$ cat config.mk
export PLATFORM = ihp-sg13g2
export DESIGN_NAME = led_driver
export DESIGN_NICKNAME = d
export VERILOG_FILES = /design/src/rtl/led_driver.sv
export SDC_FILE = /design/constraint.sdc
export NUM_CORES = 1
export LEC_CHECK = 0
export ABC_CLOCK_PERIOD_IN_PS = 4500
export BUFFER_PORTS_ARGS = -buffer_cell sg13g2_buf_2
export CELL_PAD_IN_SITES_DETAIL_PLACEMENT = 1
export CELL_PAD_IN_SITES_GLOBAL_PLACEMENT = 1
export CORE_MARGIN = 17
export CORE_UTILIZATION = 53
export CTS_BUF_LIST = sg13g2_buf_4 sg13g2_buf_8
export DETAILED_ROUTE_END_ITERATION = 8
export GPL_TIMING_DRIVEN = 0
export PLACE_DENSITY_LB_ADDON = 0.15
export SLEW_MARGIN = 20
export SYNTH_ARGS = -nofsm -noshare
export SYNTH_HDL_FRONTEND = slang
export SYNTH_SLANG_ARGS = --single-unit
$ cat constraint.sdc
create_clock -name clock -period 4.5 [get_ports clock]
set_input_delay 0.45 -clock clock [delete_from_list [all_inputs] [get_ports clock]]
set_output_delay 0.45 -clock clock [all_outputs]
set_load 0.01 [all_outputs]
$ cat src/rtl/led_driver.sv
// Purpose : write-only LED control registers feeding a tick-driven PWM engine with blink envelope.
// Latency : register write -> led on the second rising edge; pwm/blink state -> led after one register stage.
// Backpr. : none; writes accepted every cycle, counters advance only on tick, led holds when tick is low.
//
// Ports:
//   clock            single clock, rising edge
//   n_reset          asynchronous active-low reset
//   tick             one-cycle advance enable (may be held high)
//   wr_en            register write strobe, sampled every cycle
//   wr_addr[1:0]     0=CTRL {invert,blink_en,enable}, 1=DUTY, 2=BLINK_HALF, 3=ignored
//   wr_data[31:0]    write data, bits above each field width are dropped
//   led              registered LED drive
module led_driver #(
  parameter int PWM_BITS   = 8,
  parameter int BLINK_BITS = 16
) (
  input  logic        clock,
  input  logic        n_reset,
  input  logic        tick,
  input  logic        wr_en,
  input  logic [1:0]  wr_addr,
  input  logic [31:0] wr_data,
  output logic        led
);

  typedef enum logic {
    ON_PHASE  = 1'b0,
    OFF_PHASE = 1'b1
  } blink_state_e;

  localparam int CTRL_EN    = 0;
  localparam int CTRL_BLINK = 1;
  localparam int CTRL_INV   = 2;

  // Register file
  logic [2:0]            ctrl_q, ctrl_d;
  logic [PWM_BITS-1:0]   duty_q, duty_d;
  logic [BLINK_BITS-1:0] blink_half_q, blink_half_d;

  // PWM engine
  logic [PWM_BITS-1:0]   pwm_cnt_q, pwm_cnt_d;
  logic [PWM_BITS-1:0]   duty_active_q, duty_active_d;

  // Blink FSM
  blink_state_e          state_q, state_d;
  logic [BLINK_BITS-1:0] blink_cnt_q, blink_cnt_d;

  // Output stage
  logic                  led_q, led_d;

  // Decode / control
  logic                  wr_ctrl, wr_duty, wr_blink;
  logic                  run;
  logic                  frame_end;
  logic                  blink_hold;
  logic [BLINK_BITS-1:0] blink_last;
  logic                  pwm_on;

  // Only the low bits of wr_data feed any field.
  logic unused_wr_data;
  assign unused_wr_data = ^wr_data;

  // ---------------------------------------------------------------------------
  // Register writes
  // ---------------------------------------------------------------------------
  always_comb begin
    wr_ctrl  = wr_en && (wr_addr == 2'd0);
    wr_duty  = wr_en && (wr_addr == 2'd1);
    wr_blink = wr_en && (wr_addr == 2'd2);

    ctrl_d       = wr_ctrl  ? wr_data[2:0]            : ctrl_q;
    duty_d       = wr_duty  ? wr_data[PWM_BITS-1:0]   : duty_q;
    blink_half_d = wr_blink ? wr_data[BLINK_BITS-1:0] : blink_half_q;
  end

  // ---------------------------------------------------------------------------
  // PWM engine
  // ---------------------------------------------------------------------------
  // The engine runs only when enable is set both before and after this edge:
  // a CTRL write that clears enable wins over a coincident frame_end and
  // clears the counters on that same edge, while a 0->1 write leaves the
  // counters at 0 so the first enabled frame starts cleanly at pwm_cnt=0.
  always_comb begin
    run       = ctrl_q[CTRL_EN] & ctrl_d[CTRL_EN];
    frame_end = run & tick & (pwm_cnt_q == {PWM_BITS{1'b1}});

    pwm_cnt_d     = pwm_cnt_q;
    duty_active_d = duty_active_q;

    if (!run) begin
      // Disabled: track DUTY continuously (including a write landing this
      // edge) so enabling starts with the current value.
      pwm_cnt_d     = '0;
      duty_active_d = duty_d;
    end else if (tick) begin
      pwm_cnt_d = pwm_cnt_q + PWM_BITS'(1);
      // Shadow load at the frame boundary only; duty_d lets a coincident
      // DUTY write take effect for the next frame.
      if (frame_end) begin
        duty_active_d = duty_d;
      end
    end
  end

  assign pwm_on = (pwm_cnt_q < duty_active_q);

  // ---------------------------------------------------------------------------
  // Blink FSM: next state
  // ---------------------------------------------------------------------------
  // A half period of 0 behaves like 1 frame.
  assign blink_last = (blink_half_q == '0) ? '0 : (blink_half_q - BLINK_BITS'(1));

  always_comb begin
    blink_hold = !run
               || !(ctrl_q[CTRL_BLINK] && ctrl_d[CTRL_BLINK])
               || wr_blink;

    state_d     = state_q;
    blink_cnt_d = blink_cnt_q;

    if (blink_hold) begin
      state_d     = ON_PHASE;
      blink_cnt_d = '0;
    end else if (frame_end) begin
      // >= rather than == keeps the counter bounded whatever its history.
      if (blink_cnt_q >= blink_last) begin
        blink_cnt_d = '0;
        state_d     = (state_q == ON_PHASE) ? OFF_PHASE : ON_PHASE;
      end else begin
        blink_cnt_d = blink_cnt_q + BLINK_BITS'(1);
      end
    end
  end

  // ---------------------------------------------------------------------------
  // Output
  // ---------------------------------------------------------------------------
  // Built from registered state only, so every register write reaches the
  // pin exactly one edge after it lands.
  always_comb begin
    led_d = (ctrl_q[CTRL_EN] & pwm_on
             & (~ctrl_q[CTRL_BLINK] | (state_q == ON_PHASE)))
            ^ ctrl_q[CTRL_INV];
  end

  assign led = led_q;

  // ---------------------------------------------------------------------------
  // State registers
  // ---------------------------------------------------------------------------
  always_ff @(posedge clock or negedge n_reset) begin
    if (!n_reset) begin
      ctrl_q        <= '0;
      duty_q        <= '0;
      blink_half_q  <= '0;
      pwm_cnt_q     <= '0;
      duty_active_q <= '0;
      blink_cnt_q   <= '0;
      state_q       <= ON_PHASE;
      led_q         <= 1'b0;
    end else begin
      ctrl_q        <= ctrl_d;
      duty_q        <= duty_d;
      blink_half_q  <= blink_half_d;
      pwm_cnt_q     <= pwm_cnt_d;
      duty_active_q <= duty_active_d;
      blink_cnt_q   <= blink_cnt_d;
      state_q       <= state_d;
      led_q         <= led_d;
    end
  end

endmodule

[Word level (Yosys, flattened, before mapping)]
Cells that the tools add are included.
Word-level totals
  bits in registers: 61
  output and inout port bits: 1
  input port bits: 38
Cells by class
  reduce and logical (&&, ||, !) cells: 14
  bitwise gates (word level): 9
  add/subtract/negate cells: 3
  magnitude comparators: 2
  eq/ne operators: 5
  mux-type cells: 15
Operator list (count)
  16-bit two-way mux: 4
  8-bit two-way mux: 6
  16-bit by 1-bit adder with 16-bit output (second input constant): 1
  16-bit greater-or-equal comparator: 1
  16-bit logical NOT: 1
  16-bit by 1-bit subtractor with 16-bit output (second input constant): 1
  8-bit by 1-bit adder with 8-bit output (second input constant): 1
  8-bit == test (second input constant): 1
  8-bit < comparator: 1
  1-bit AND: 5
  1-bit logical AND: 4
  1-bit two-way mux: 4
  2-bit AND reduction: 2
  2-bit nonzero test: 2
  2-bit by 1-bit == test with 1-bit output (second input constant): 1
  2-bit == test (second input constant): 1
  1-bit logical NOT: 2
  2-bit logical NOT: 1
  1-bit logical OR: 2
  2-bit two-way mux: 1
  2-bit by 1-bit inequality test with 1-bit output (second input constant): 1
  2-bit inequality test (second input constant): 1
  1-bit inverter: 2
  1-bit bitwise OR: 1
  1-bit XOR: 1

[Logic depth before layout (Yosys ltp)]
Gate-level depths: netlist of run 1.
  depth after elaboration: 9
  depth in mapped cells: 12

[Worst setup path before layout of run 1]
Ideal clock, no wire load.
  kind: reg-to-reg
  from: register blink_half_q[1]
  to: register blink_cnt_q[10]
  arrival: 1626 ps
  setup slack: 2754 ps
  setup time: 120 ps
  stages on the path, launching flop included: 12
  buffers on the path: 3
  clock period less this slack: 1746 ps
  data required time: 4380 ps
  path through: dfrbpq_1 -> buf_8 -> or4_1 -> nor4_2 -> mux2_1 -> a21o_1 -> a221oi_1 -> nand2_1 -> o21ai_1 -> buf_4 -> buf_16 -> nor2_2
On the way
  word-level cells in the longest chain between the ends: 6
RTL lines
  from (decl): RTL line 38  | logic [BLINK_BITS-1:0] blink_half_q, blink_half_d;
  from (signal assigned): RTL line 164  | blink_half_q <= blink_half_d;
  16-bit by 1-bit subtractor with 16-bit output / 16-bit logical NOT (equally long branches): RTL line 111  | assign blink_last = (blink_half_q == '0) ? '0 : (blink_half_q - BLINK_BITS'(1));
  16-bit two-way mux (*): RTL line 111
  16-bit greater-or-equal comparator (*): RTL line 126  | if (blink_cnt_q >= blink_last) begin
  16-bit two-way mux (*): RTL line 126
  16-bit two-way mux (*): RTL line 124  | end else if (frame_end) begin
  16-bit two-way mux (*): RTL line 121  | if (blink_hold) begin
  to (signal assigned): RTL line 167  | blink_cnt_q <= blink_cnt_d;
  to (decl): RTL line 46  | logic [BLINK_BITS-1:0] blink_cnt_q, blink_cnt_d;
Mark *: on every way between the ends. The rest lies on a longest branch, timed or not. The select of a mux whose other input is x is not followed.
A chain may end at the register's enable or synchronous reset.

[Worst setup path in the final report of run 1]
  from: register blink_half_q[2]
  to: register blink_cnt_q[14]
Same word-level chain as after synthesis.

==> run_results.csv, run 1 <==
group,metric,value,unit
run_status,status,"finished with violations",
run_status,violations,"max-fanout violations",
routing,drc,0,
clock_network,numCtsBuffers,17,
timing,max_freq,0.406,GHz
layout,final_nets,489,
layout,drive_gt1_frac,0.181,
placement,place.gp.congestion,0.496,
die,fp.dieW,148,um
placement,portBuffers,22,
clock_network,cts_tree,"built",
setup_path,rrSetupSlack,2040,ps
clock_network,clk_latency,330,ps
clock_network,ctsResizeCount,0,
clock_network,cts-root-buf,"buf_4",
timing,finClkSkew,5.91,ps
clock_network,cts_sinks,61,
die,coreArea,0.0124,mm^2
setup_path,critPathKind,"flip-flop to flip-flop",
power,peakVddDrop,1900,uV
power,p_leak,309,nW
routing,drt_iter0_drc,225,
logic_synthesis,ys_seq_elements,61,
routing,wl_metal3,5000,um
setup_path,crit_path_end_kind,"flip-flop",
routing,via_per_inst,6.54,
setup_path,crit_path_max_incr_delay,230,ps
die,dieArea,0.0218,mm^2
timing,rsz0062_at_grt,"false",
timing,tightest_slew,317,ps
clock_network,post-cts-setup-buffers,0,
setup_path,critPathSlowestCell,"buf_1",
clock_network,htree_levels,4,
setup_path,crit_chain,"buf_8, buf_1, nor4_2, buf_2, buf_1, nand3b_1, a221oi_1, nand4_1, nand3_1, a221oi_1, o21ai_1, buf_4, buf_16, buf_1, nor2_2",
timing,setup_violations,0,
logic_synthesis,netlist_area,0.00684,mm^2
global_routing,grt_pass1_vias,3133,
placement,placed_area,0.00716,mm^2
setup_path,worst_setup_path_start_kind,"flip-flop",
logic_synthesis,synthTopCellsByArea,"dfrbpq_1 44%, mux2_1 9.5%, buf_8 5.2%, o21ai_1 3.7%, nor2_1 3.4%",
layout,diodes,0,
timing,fin_crit,2460,ps
logic_synthesis,yosysSeqAreaShare,0.437,
timing,slew_violations,0,
routing,post_drt_wl_per_cell,27.4,um
global_routing,grt_use_total,0.0837,
logic_synthesis,synthDistinctLibCells,37,
global_routing,grt_max_degree,17,
setup_path,crit_buf_inv,7,
logic_synthesis,syn_nets,432,
routing,firstDrtPassIters,4,
layout,final_area,0.00757,mm^2
clock_network,clock_tree.buffer_depth,2,
logic_synthesis,yosysTopAreaCell,"dfrbpq_1",
clock_network,cts_hold_buffers,0,
die,n_tap_cell,0,
global_routing,antenna_found_initial,0,
setup_path,required,4700,ps
logic_synthesis,yosys.area.top_type_share,0.437,
layout,final_cell_mix,"61 x dfrbpq_1, 36 x mux2_1, 32 x nor2_1",
routing,routed_wl,12400,um
placement,hpwl,9620,um
setup_path,cpMostUsedCell,"buf_1",
setup_path,cpLargestDelayFamily,"buffers and inverters",
layout,final_common_cell,"dfrbpq_1",
timing,final_hold_viol_count,0,
routing,num_vias,2958,
global_routing,gr-total-overflow,0,
logic_synthesis,netlist_instances,394,
timing,max_slew_margin,0.873,
power,p_per_area,201,mW/mm^2
layout,nFillCells,790,
logic_synthesis,dominantRegCellSynth,"dfrbpq_1",
die,ios,39,
timing,timing.hold.ws,304,ps
timing,fanout_violations,1,
global_routing,grt_pass1_wl,20400,um
timing,fin_crit_sh,0.547,
die,rows,29,
die,initial_core_util,0.551,
layout,area_growth,10.6,%
die,die_y,148,um
setup_path,critPathArrivalTime,2660,ps
setup_path,cp_max_fo,8,
logic_synthesis,ys.warnings.count,1,
logic_synthesis,syn_avg_cell_area,17.4,um^2
routing,drt-metal2-wl,7000,um
clock_network,path_clk_slew,30,ps
min_path,hp-class,"flip-flop to flip-flop",
routing,ant_nets,0,
timing,fin_setup_tns,0,ps
job,maxCapViolCount,0,
routing,dr_wl_metal4,363,um
## registers in the layout (all words and copies together) (netlist names)
signal	flops
blink_half_q	16
ctrl_q	3
led	1
state_q	1
blink_cnt_q	16
duty_q	8
pwm_cnt_q	8
duty_active_q	8
## path summary, 6_finish.rpt
kind,startpoint,to,cells after the start
worst min register to register,ctrl_q[2]$_DFFE_PN0P_,led$_DFF_PN0_,1
worst min-delay path,ctrl_q[2]$_DFFE_PN0P_,led$_DFF_PN0_,1
worst max-delay path,blink_half_q[2]$_DFFE_PN0P_,blink_cnt_q[14]$_DFFE_PN0P_,15
min in group asynchronous,n_reset,ctrl_q[1]$_DFF_PN0_,2
max in group asynchronous,n_reset,ctrl_q[2]$_DFFE_PN0P_,3
worst max register to register,blink_half_q[2]$_DFFE_PN0P_,blink_cnt_q[14]$_DFFE_PN0P_,15
## cell usage after synthesis, types with 2 or more instances
cell type,count
a21o_1,4
a21oi_1,11
a221oi_1,7
a22oi_1,5
and2_1,9
and3_1,3
and4_1,3
buf_1,9
buf_4,4
buf_8,15
dfrbpq_1,61
inv_1,13
mux2_1,36
mux2_2,2
nand2_1,26
nand2b_1,18
nand3_1,17
nand3b_1,8
nand4_1,8
nor2_1,32
nor2_2,9
nor2b_1,16
nor3_1,7
nor4_2,4
o21ai_1,28
or2_1,2
or2_2,2
or4_1,4
xnor2_1,13
xor2_1,11
## cell families (layout without fill, tap and decap cells)
logic type	after synthesis	count (layout)	share of synthesized area
xor+xnor	24	24	0.0509
buf+inv	44	102	0.0891
compound gates	55	55	0.0819
flops	61	61	0.437
mux	38	38	0.101
simple gates	172	172	0.240
## layer usage
metal   track usage  vias to the layer above  part of all wire
Metal1            -                     1515                 -
Metal2        0.228                     1379              0.57
Metal3        0.119                       62              0.40
Metal4     0.000632                        2             0.029
Metal5            0                        -           0.00065
## final cells by class
cell class / instances / area (um^2) / area share
plain buffers: 30 / 532 / 0.0703
clock buffers: 17 / 392 / 0.0518
clock inverters: 3 / 16.3 / 0.00216
inverters: 14 / 78.0 / 0.0103
multi-input cells: 289 / 3240 / 0.429
flip-flops and latches: 61 / 2990 / 0.395
repair buffers: 38 / 316 / 0.0417
## worst register-to-register path: cells and delay by family (launching register included)
| family | cells | stage delay, ps |
|---|---|---|
| buf+inv | 7 | 1000 |
| simple gates | 5 | 660 |
| compound gates | 3 | 490 |
| flops | 1 | 180 |
## metrics by stage
stage,power [W],worst slack [ps],utilization,std cells
final,0.00152,2040,0.609,452
after global routing,0.00159,1790,0.609,452
after CTS,0.00153,2020,0.609,452
after detailed placement,0.00110,2040,0.576,432
after global placement,0.00109,2480,0.567,416
after floorplan,0.00103,2750,-,394
## where the power goes
group	internal [W]	switching, W
combinational	0.000128	0.000113
clock	0.000269	0.000152
sequential	0.000823	0.0000330
total	0.00122	0.000299
(Power assumes the default switching activity.)
==> inputs of run 2 (changes only) <==
- ABC_AREA: default -> 1
- ABC_CLOCK_PERIOD_IN_PS: 4500 -> 2100
- CORE_UTILIZATION: 53 -> 42
- clock period: 4.5 -> 2.1 ns (I/O delays scaled with it)
==> run_results.csv, run 2 <==
group,metric,value,unit
logic_synthesis,ys_seq_elements,61,
min_path,whs_path_depth,3,
timing,fin_crit,1960,ps
clock_network,numCtsBuffers,17,
placement,place_inst,444,
layout,drive_gt1_frac,0.170,
logic_synthesis,yosysSeqAreaShare,0.508,
layout,final_cell_mix,"82 x nand2_1, 60 x inv_1, 56 x dfrbpq_1",
logic_synthesis,synthMuxAreaShare,0.0123,
timing,max_slew_margin,0.887,
setup_path,reg2reg_depth,23,
clock_network,cts_sinks,61,
layout,final_area,0.00683,mm^2
routing,drc,0,
placement,dp_slack,-619,ps
power,p_leak,392,nW
layout,fin_cells,488,
die,die_y,152,um
layout,diodes,0,
clock_network,htree_levels,4,
die,n_tap_cell,0,
die,coreArea,0.0133,mm^2
logic_synthesis,syn_nets,443,
logic_synthesis,synthDistinctLibCells,26,
clock_network,path_clk_slew,30,ps
logic_synthesis,syn_avg_cell_area,14.5,um^2
layout,nFillCells,950,
logic_synthesis,ys.warnings.count,1,
logic_synthesis,synthXorXnorAreaFrac,0.0370,
clock_network,clk_latency,330,ps
global_routing,grt_pass1_vias,2939,
timing,final.setup.worst_slack,139,ps
min_path,hp-class,"input port to flip-flop",
setup_path,critPathKind,"flip-flop to flip-flop",
setup_path,rrSetupSlack,140,ps
timing,fanout_violations,1,
setup_path,worstReg2RegStart,"blink_half_q[1]$_DFFE_PN0P_",
die,ios,39,
setup_path,required,2320,ps
routing,drt-metal2-wl,6750,um
logic_synthesis,synth-compound-area-share,0.0972,
clock_network,cts-root-buf,"buf_4",
placement,place.gp.congestion,0.459,
layout,largestRegisters,"blink_cnt_q x16, blink_half_q x16",
logic_synthesis,yosysTopAreaCell,"dfrbpq_1",
power,peakVddDrop,3400,uV
logic_synthesis,synth_comb_area_leader,"simple AND/OR/NAND/NOR gates",
layout,final_common_cell,"nand2_1",
timing,tightest_slew,282,ps
routing,dr_wl_metal4,125,um
job,maxCapViolCount,0,
min_path,hp-start,"wr_data[15]",
logic_synthesis,yosys.area.top_type_share,0.508,
global_routing,grt_pass1_wl,18000,um
global_routing,antenna_found_initial,0,
setup_path,cp_max_fo,7,
setup_path,crit_path_end_kind,"flip-flop",
routing,post_drt_wl_per_cell,22.7,um
placement,portBuffers,22,
clock_network,cts_tree,"built",
min_path,min_to,"blink_half_q[15]$_DFFE_PN0P_",
timing,finClkSkew,2.59,ps
routing,routed_wl,11100,um
timing,timing.hold.ws,59.0,ps
setup_path,timing.rr.end,"blink_cnt_q[4]$_DFFE_PN0P_",
timing,slew_violations,0,
timing,final_hold_viol_count,0,
logic_synthesis,synth_most_common_cell,"nand2_1",
timing,fin_crit_sh,0.934,
setup_path,critPathArrivalTime,2180,ps
die,initial_core_util,0.441,
global_routing,gr-total-overflow,0,
timing,setup_violations,0,
logic_synthesis,netlist_area,0.00588,mm^2
clock_network,clock_tree.buffer_depth,2,
logic_synthesis,yosys-top-cells-count,"85 x nand2_1, 61 x dfrbpq_1, 59 x inv_1",
logic_synthesis,netlist_instances,405,
run_status,status,"finished with violations",
clock_network,cts_hold_buffers,0,
logic_synthesis,synthTopCellsByArea,"dfrbpq_1 51%, nand2_1 10%, nor2_1 6.0%, inv_1 5.5%, o21ai_1 4.8%",
setup_path,worst_setup_path_start_kind,"flip-flop",
layout,area_growth,16.1,%
die,dieArea,0.0232,mm^2
power,p_per_area,472,mW/mm^2
routing,num_vias,2667,
global_routing,grt_max_degree,17,
run_status,violations,"max-fanout violations",
die,fp.dieW,152,um
routing,ant_nets,0,
timing,max_freq,0.510,GHz
routing,via_per_inst,5.47,
global_routing,grt_use_total,0.0677,
routing,firstDrtPassIters,4,
layout,final_nets,525,
placement,hpwl,8490,um
placement,placed_area,0.00620,mm^2
routing,wl_metal3,4190,um
die,rows,30,
logic_synthesis,synthSimpleGateAreaFrac,0.270,
logic_synthesis,dominantRegCellSynth,"dfrbpq_1",
routing,drt_iter0_drc,110,
## run 2: changes by cell type after synthesis, sizes merged, moves of 11 or more
cell / change
buf: -22
inv: +48
mux2: -34
nand2: +66
nand2b: -13
nor2: +21
nor2b: -11
xor2: -11
## run 2: how the worst max path moves through the flow
stage                                            from                           to  cells past startpoint  slack (ps)
after global routing      blink_half_q[1]$_DFFE_PN0P_  blink_cnt_q[14]$_DFFE_PN0P_                     24         -40
after global placement    blink_half_q[1]$_DFFE_PN0P_   blink_cnt_q[8]$_DFFE_PN0P_                     20        -300
after detailed placement  blink_half_q[1]$_DFFE_PN0P_  blink_cnt_q[13]$_DFFE_PN0P_                     21        -620
after floorplan           blink_half_q[1]$_DFFE_PN0P_  blink_cnt_q[11]$_DFFE_PN0P_                     20         110
after CTS                 blink_half_q[0]$_DFFE_PN0P_   blink_cnt_q[8]$_DFFE_PN0P_                     24           3
final                     blink_half_q[1]$_DFFE_PN0P_   blink_cnt_q[4]$_DFFE_PN0P_                     23         140
## run 2: cells by family after synthesis
family	after synthesis
AOI/OAI and AO/OA	60
DFF	61
and+or+nand+nor	195
xor gates and xnor gates	15
muxes	4
buffers and inverters	70
## run 2: final cells by class
class,instances,area [um^2],share of cell area
Multi-Input combinational cell,274,2470,0.361
Inverter,62,350,0.0513
Timing Repair Buffer,64,555,0.0813
Clock buffer,17,392,0.0574
Buffer,7,50.8,0.00744
Clock inverter,3,16.3,0.00239
Sequential cell,61,3000,0.439
## run 2: per-layer routing
layer	part of all wire	global-route usage	vias up
Metal5	0	0	-
Metal4	0.011	0	0
Metal3	0.38	0.0953	23
Metal2	0.61	0.187	1154
Metal1	-	-	1490
## run 2: report_power, final
part	total (W)	internal, W	switching (W)
Combinational	0.000457	0.000185	0.000272
Clock	0.000910	0.000577	0.000333
Sequential	0.00186	0.00179	0.0000665
Total	0.00322	0.00255	0.000672
## run 2: what timing repair did
item,in CTS,in global routing
setup buffers,8,17
hold endpoints to repair,0,0
pin swaps,6,11
cloned,0,0
resized for setup,4,13
setup endpoints to repair,17,16
## run 2: critical path: stages, from the launching register on
cell and delay [ps]:
dfrbpq_2 190, nor2_2 60, nand4_1 90, buf_2 110, nor3_2 80, nand3_1 120
buf_2 120, nor3_2 80, nand3_1 90, buf_4 110, nand2_1 40, nor2b_2 100
nand2_2 60, nand2_2 40, nand2_2 40, nand2_2 30, nand2_2 50, nand2_2 30
nand2_2 80, nand2_2 50, nand2_2 70, inv_4 70, buf_1 90, nor2_1 30
## run 2: stage by stage
step	util	TNS, ps	total power (W)
after CTS	0.502	0	0.00323
after floorplan	-	0	0.00215
after global placement	0.456	-4350	0.00226
after global routing	0.512	-389	0.00337
after detailed placement	0.465	-7440	0.00230
final	0.512	0	0.00322
==> inputs of run 3 (changes only) <==
- CORE_UTILIZATION: 42 -> 40
- MAX_ROUTING_LAYER: default -> Metal4
==> run_results.csv, run 3 (synthesis results as in run 2) <==
group,metric,value,unit
setup_path,required,2320,ps
setup_path,crit_path_max_incr_delay,190,ps
placement,place.gp.congestion,0.561,
timing,finClkSkew,8.67,ps
die,ios,39,
routing,post_drt_wl_per_cell,23.2,um
setup_path,startpoint,"blink_half_q[1]$_DFFE_PN0P_",
clock_network,cts_hold_buffers,0,
layout,final_common_cell,"nand2_1",
timing,final.setup.worst_slack,96.7,ps
timing,tightest_slew,278,ps
setup_path,cpMostUsedCell,"nand2_2",
global_routing,gr-total-overflow,0,
setup_path,worstReg2RegStart,"blink_half_q[1]$_DFFE_PN0P_",
global_routing,antenna_found_initial,0,
layout,finish.utilization,0.486,
layout,multi_input_area,0.00248,mm^2
timing,rsz0062_at_grt,"true",
job,maxCapViolCount,0,
setup_path,cp_max_fo,8,
power,p_per_area,474,mW/mm^2
layout,final_cell_mix,"81 x nand2_1, 62 x inv_1, 57 x dfrbpq_1",
clock_network,clock_tree.buffer_depth,2,
die,dieArea,0.0241,mm^2
setup_path,timing.rr.end,"blink_cnt_q[8]$_DFFE_PN0P_",
timing,final_hold_viol_count,0,
setup_path,critPathSlowestCell,"dfrbpq_2",
min_path,hp-class,"input port to flip-flop",
min_path,whs_path_depth,3,
placement,hpwl,8450,um
routing,routed_wl,11200,um
power,peakVddDrop,4860,uV
timing,fin_crit,2000,ps
layout,final_nets,519,
timing,fanout_violations,1,
clock_network,cts_tree,"built",
setup_path,critPathArrivalTime,2220,ps
setup_path,crit_path_end_kind,"flip-flop",
timing,setup_violations,0,
min_path,min_to,"blink_half_q[11]$_DFFE_PN0P_",
placement,portBuffers,22,
placement,dp_slack,-603,ps
run_status,status,"finished with violations",
global_routing,grt_pass1_vias,2871,
die,fp.dieW,155,um
layout,largestRegisters,"blink_cnt_q x16, blink_half_q x16",
routing,firstDrtPassIters,4,
min_path,hp-start,"wr_data[11]",
clock_network,htree_levels,4,
die,rows,31,
die,initial_core_util,0.416,
layout,nFillCells,1002,
timing,max_freq,0.499,GHz
timing,fin_crit_sh,0.954,
global_routing,grt_use_total,0.0933,
routing,via_per_inst,5.61,
routing,drt_iter0_drc,111,
timing,max_slew_margin,0.889,
global_routing,grt_pass1_wl,18000,um
layout,seqCellArea,0.00300,mm^2
die,die_y,155,um
setup_path,reg2reg_depth,22,
clock_network,path_clk_slew,30,ps
setup_path,crit_chain,"nor2_2, nand4_1, nor3_2, nand3_1, buf_1, nor2_2, xnor2_1, buf_1, a21oi_2, a21oi_2, nand2_2, nand2_2, nand2_2, nand2_2, nand2_2, nand2_2, nand2_2, nand2_2, inv_4, buf_16, buf_16, nor2_2",
clock_network,cts_sinks,61,
setup_path,critPathKind,"flip-flop to flip-flop",
layout,area_growth,16.7,%
setup_path,worst_setup_path_start_kind,"flip-flop",
routing,drc,0,
routing,ant_nets,0,
clock_network,cts-root-buf,"buf_4",
global_routing,grt_max_degree,17,
power,p_leak,440,nW
clock_network,clk_latency,340,ps
layout,drive_gt1_frac,0.176,
die,n_tap_cell,0,
die,coreArea,0.0141,mm^2
setup_path,rrSetupSlack,100,ps
layout,diodes,0,
routing,num_vias,2706,
timing,slew_violations,0,
clock_network,numCtsBuffers,17,
run_status,violations,"max-fanout violations",
run 3: area by class of cell:
class / count / area share
timing repair buffer: 57 / 0.0780
buffer: 8 / 0.0140
sequential: 61 / 0.437
clock inverter: 3 / 0.00238
clock buffer: 17 / 0.0571
multi-input combinational: 274 / 0.361
inverter: 62 / 0.0505
run 3: critical path, delay by kind of cell, from the launching register on:
family,cells,cell delay (ps)
AO/OA/AOI/OAI,2,130
AND/OR/NAND/NOR,14,960
flip-flops,1,190
buffers and inverters,5,430
XOR/XNOR,1,140
run 3: power breakdown:
part / total (W) / switching [W] / internal [W]
combinational: 0.000479 / 0.000272 / 0.000207
sequential: 0.00185 / 0.0000651 / 0.00179
clock: 0.000922 / 0.000344 / 0.000578
run 3: worst max path at each step:
| stage | to | slack [ps] | cells after the start |
|---|---|---|---|
| finish | blink_cnt_q[8]$_DFFE_PN0P_ | 100 | 22 |
| global route | blink_cnt_q[7]$_DFFE_PN0P_ | -130 | 22 |
| global placement | blink_cnt_q[8]$_DFFE_PN0P_ | -310 | 20 |
| detailed placement | blink_cnt_q[14]$_DFFE_PN0P_ | -600 | 21 |
| CTS | blink_cnt_q[5]$_DFFE_PN0P_ | 20 | 22 |
| floorplan | blink_cnt_q[11]$_DFFE_PN0P_ | 110 | 20 |
run 3: metal layers:
metal,global-route usage,routed length [um],vias up
Metal4,0,140,0
Metal5,-,0,-
Metal1,-,-,1481
Metal3,0.0970,4380,19
Metal2,0.182,6640,1206
run 3: repair_timing:
action,4_1_cts,5_1_grt
pin swaps,6,9
hold endpoints to repair,0,0
setup buffers,9,9
gates resized for setup,4,15
setup endpoints to repair,17,17
run 3: stage by stage:
stage	setup TNS, ps	instances	hold WS (ps)	cell area (um^2)	power, W
after global placement	-4440	427	266	6080	0.00227
after floorplan	0	405	260	5880	0.00215
after CTS	0	473	40.4	6700	0.00324
after detailed placement	-7170	444	279	6200	0.00229
after global routing	-1770	482	23.9	6860	0.00341
final	0	482	49.7	6860	0.00325
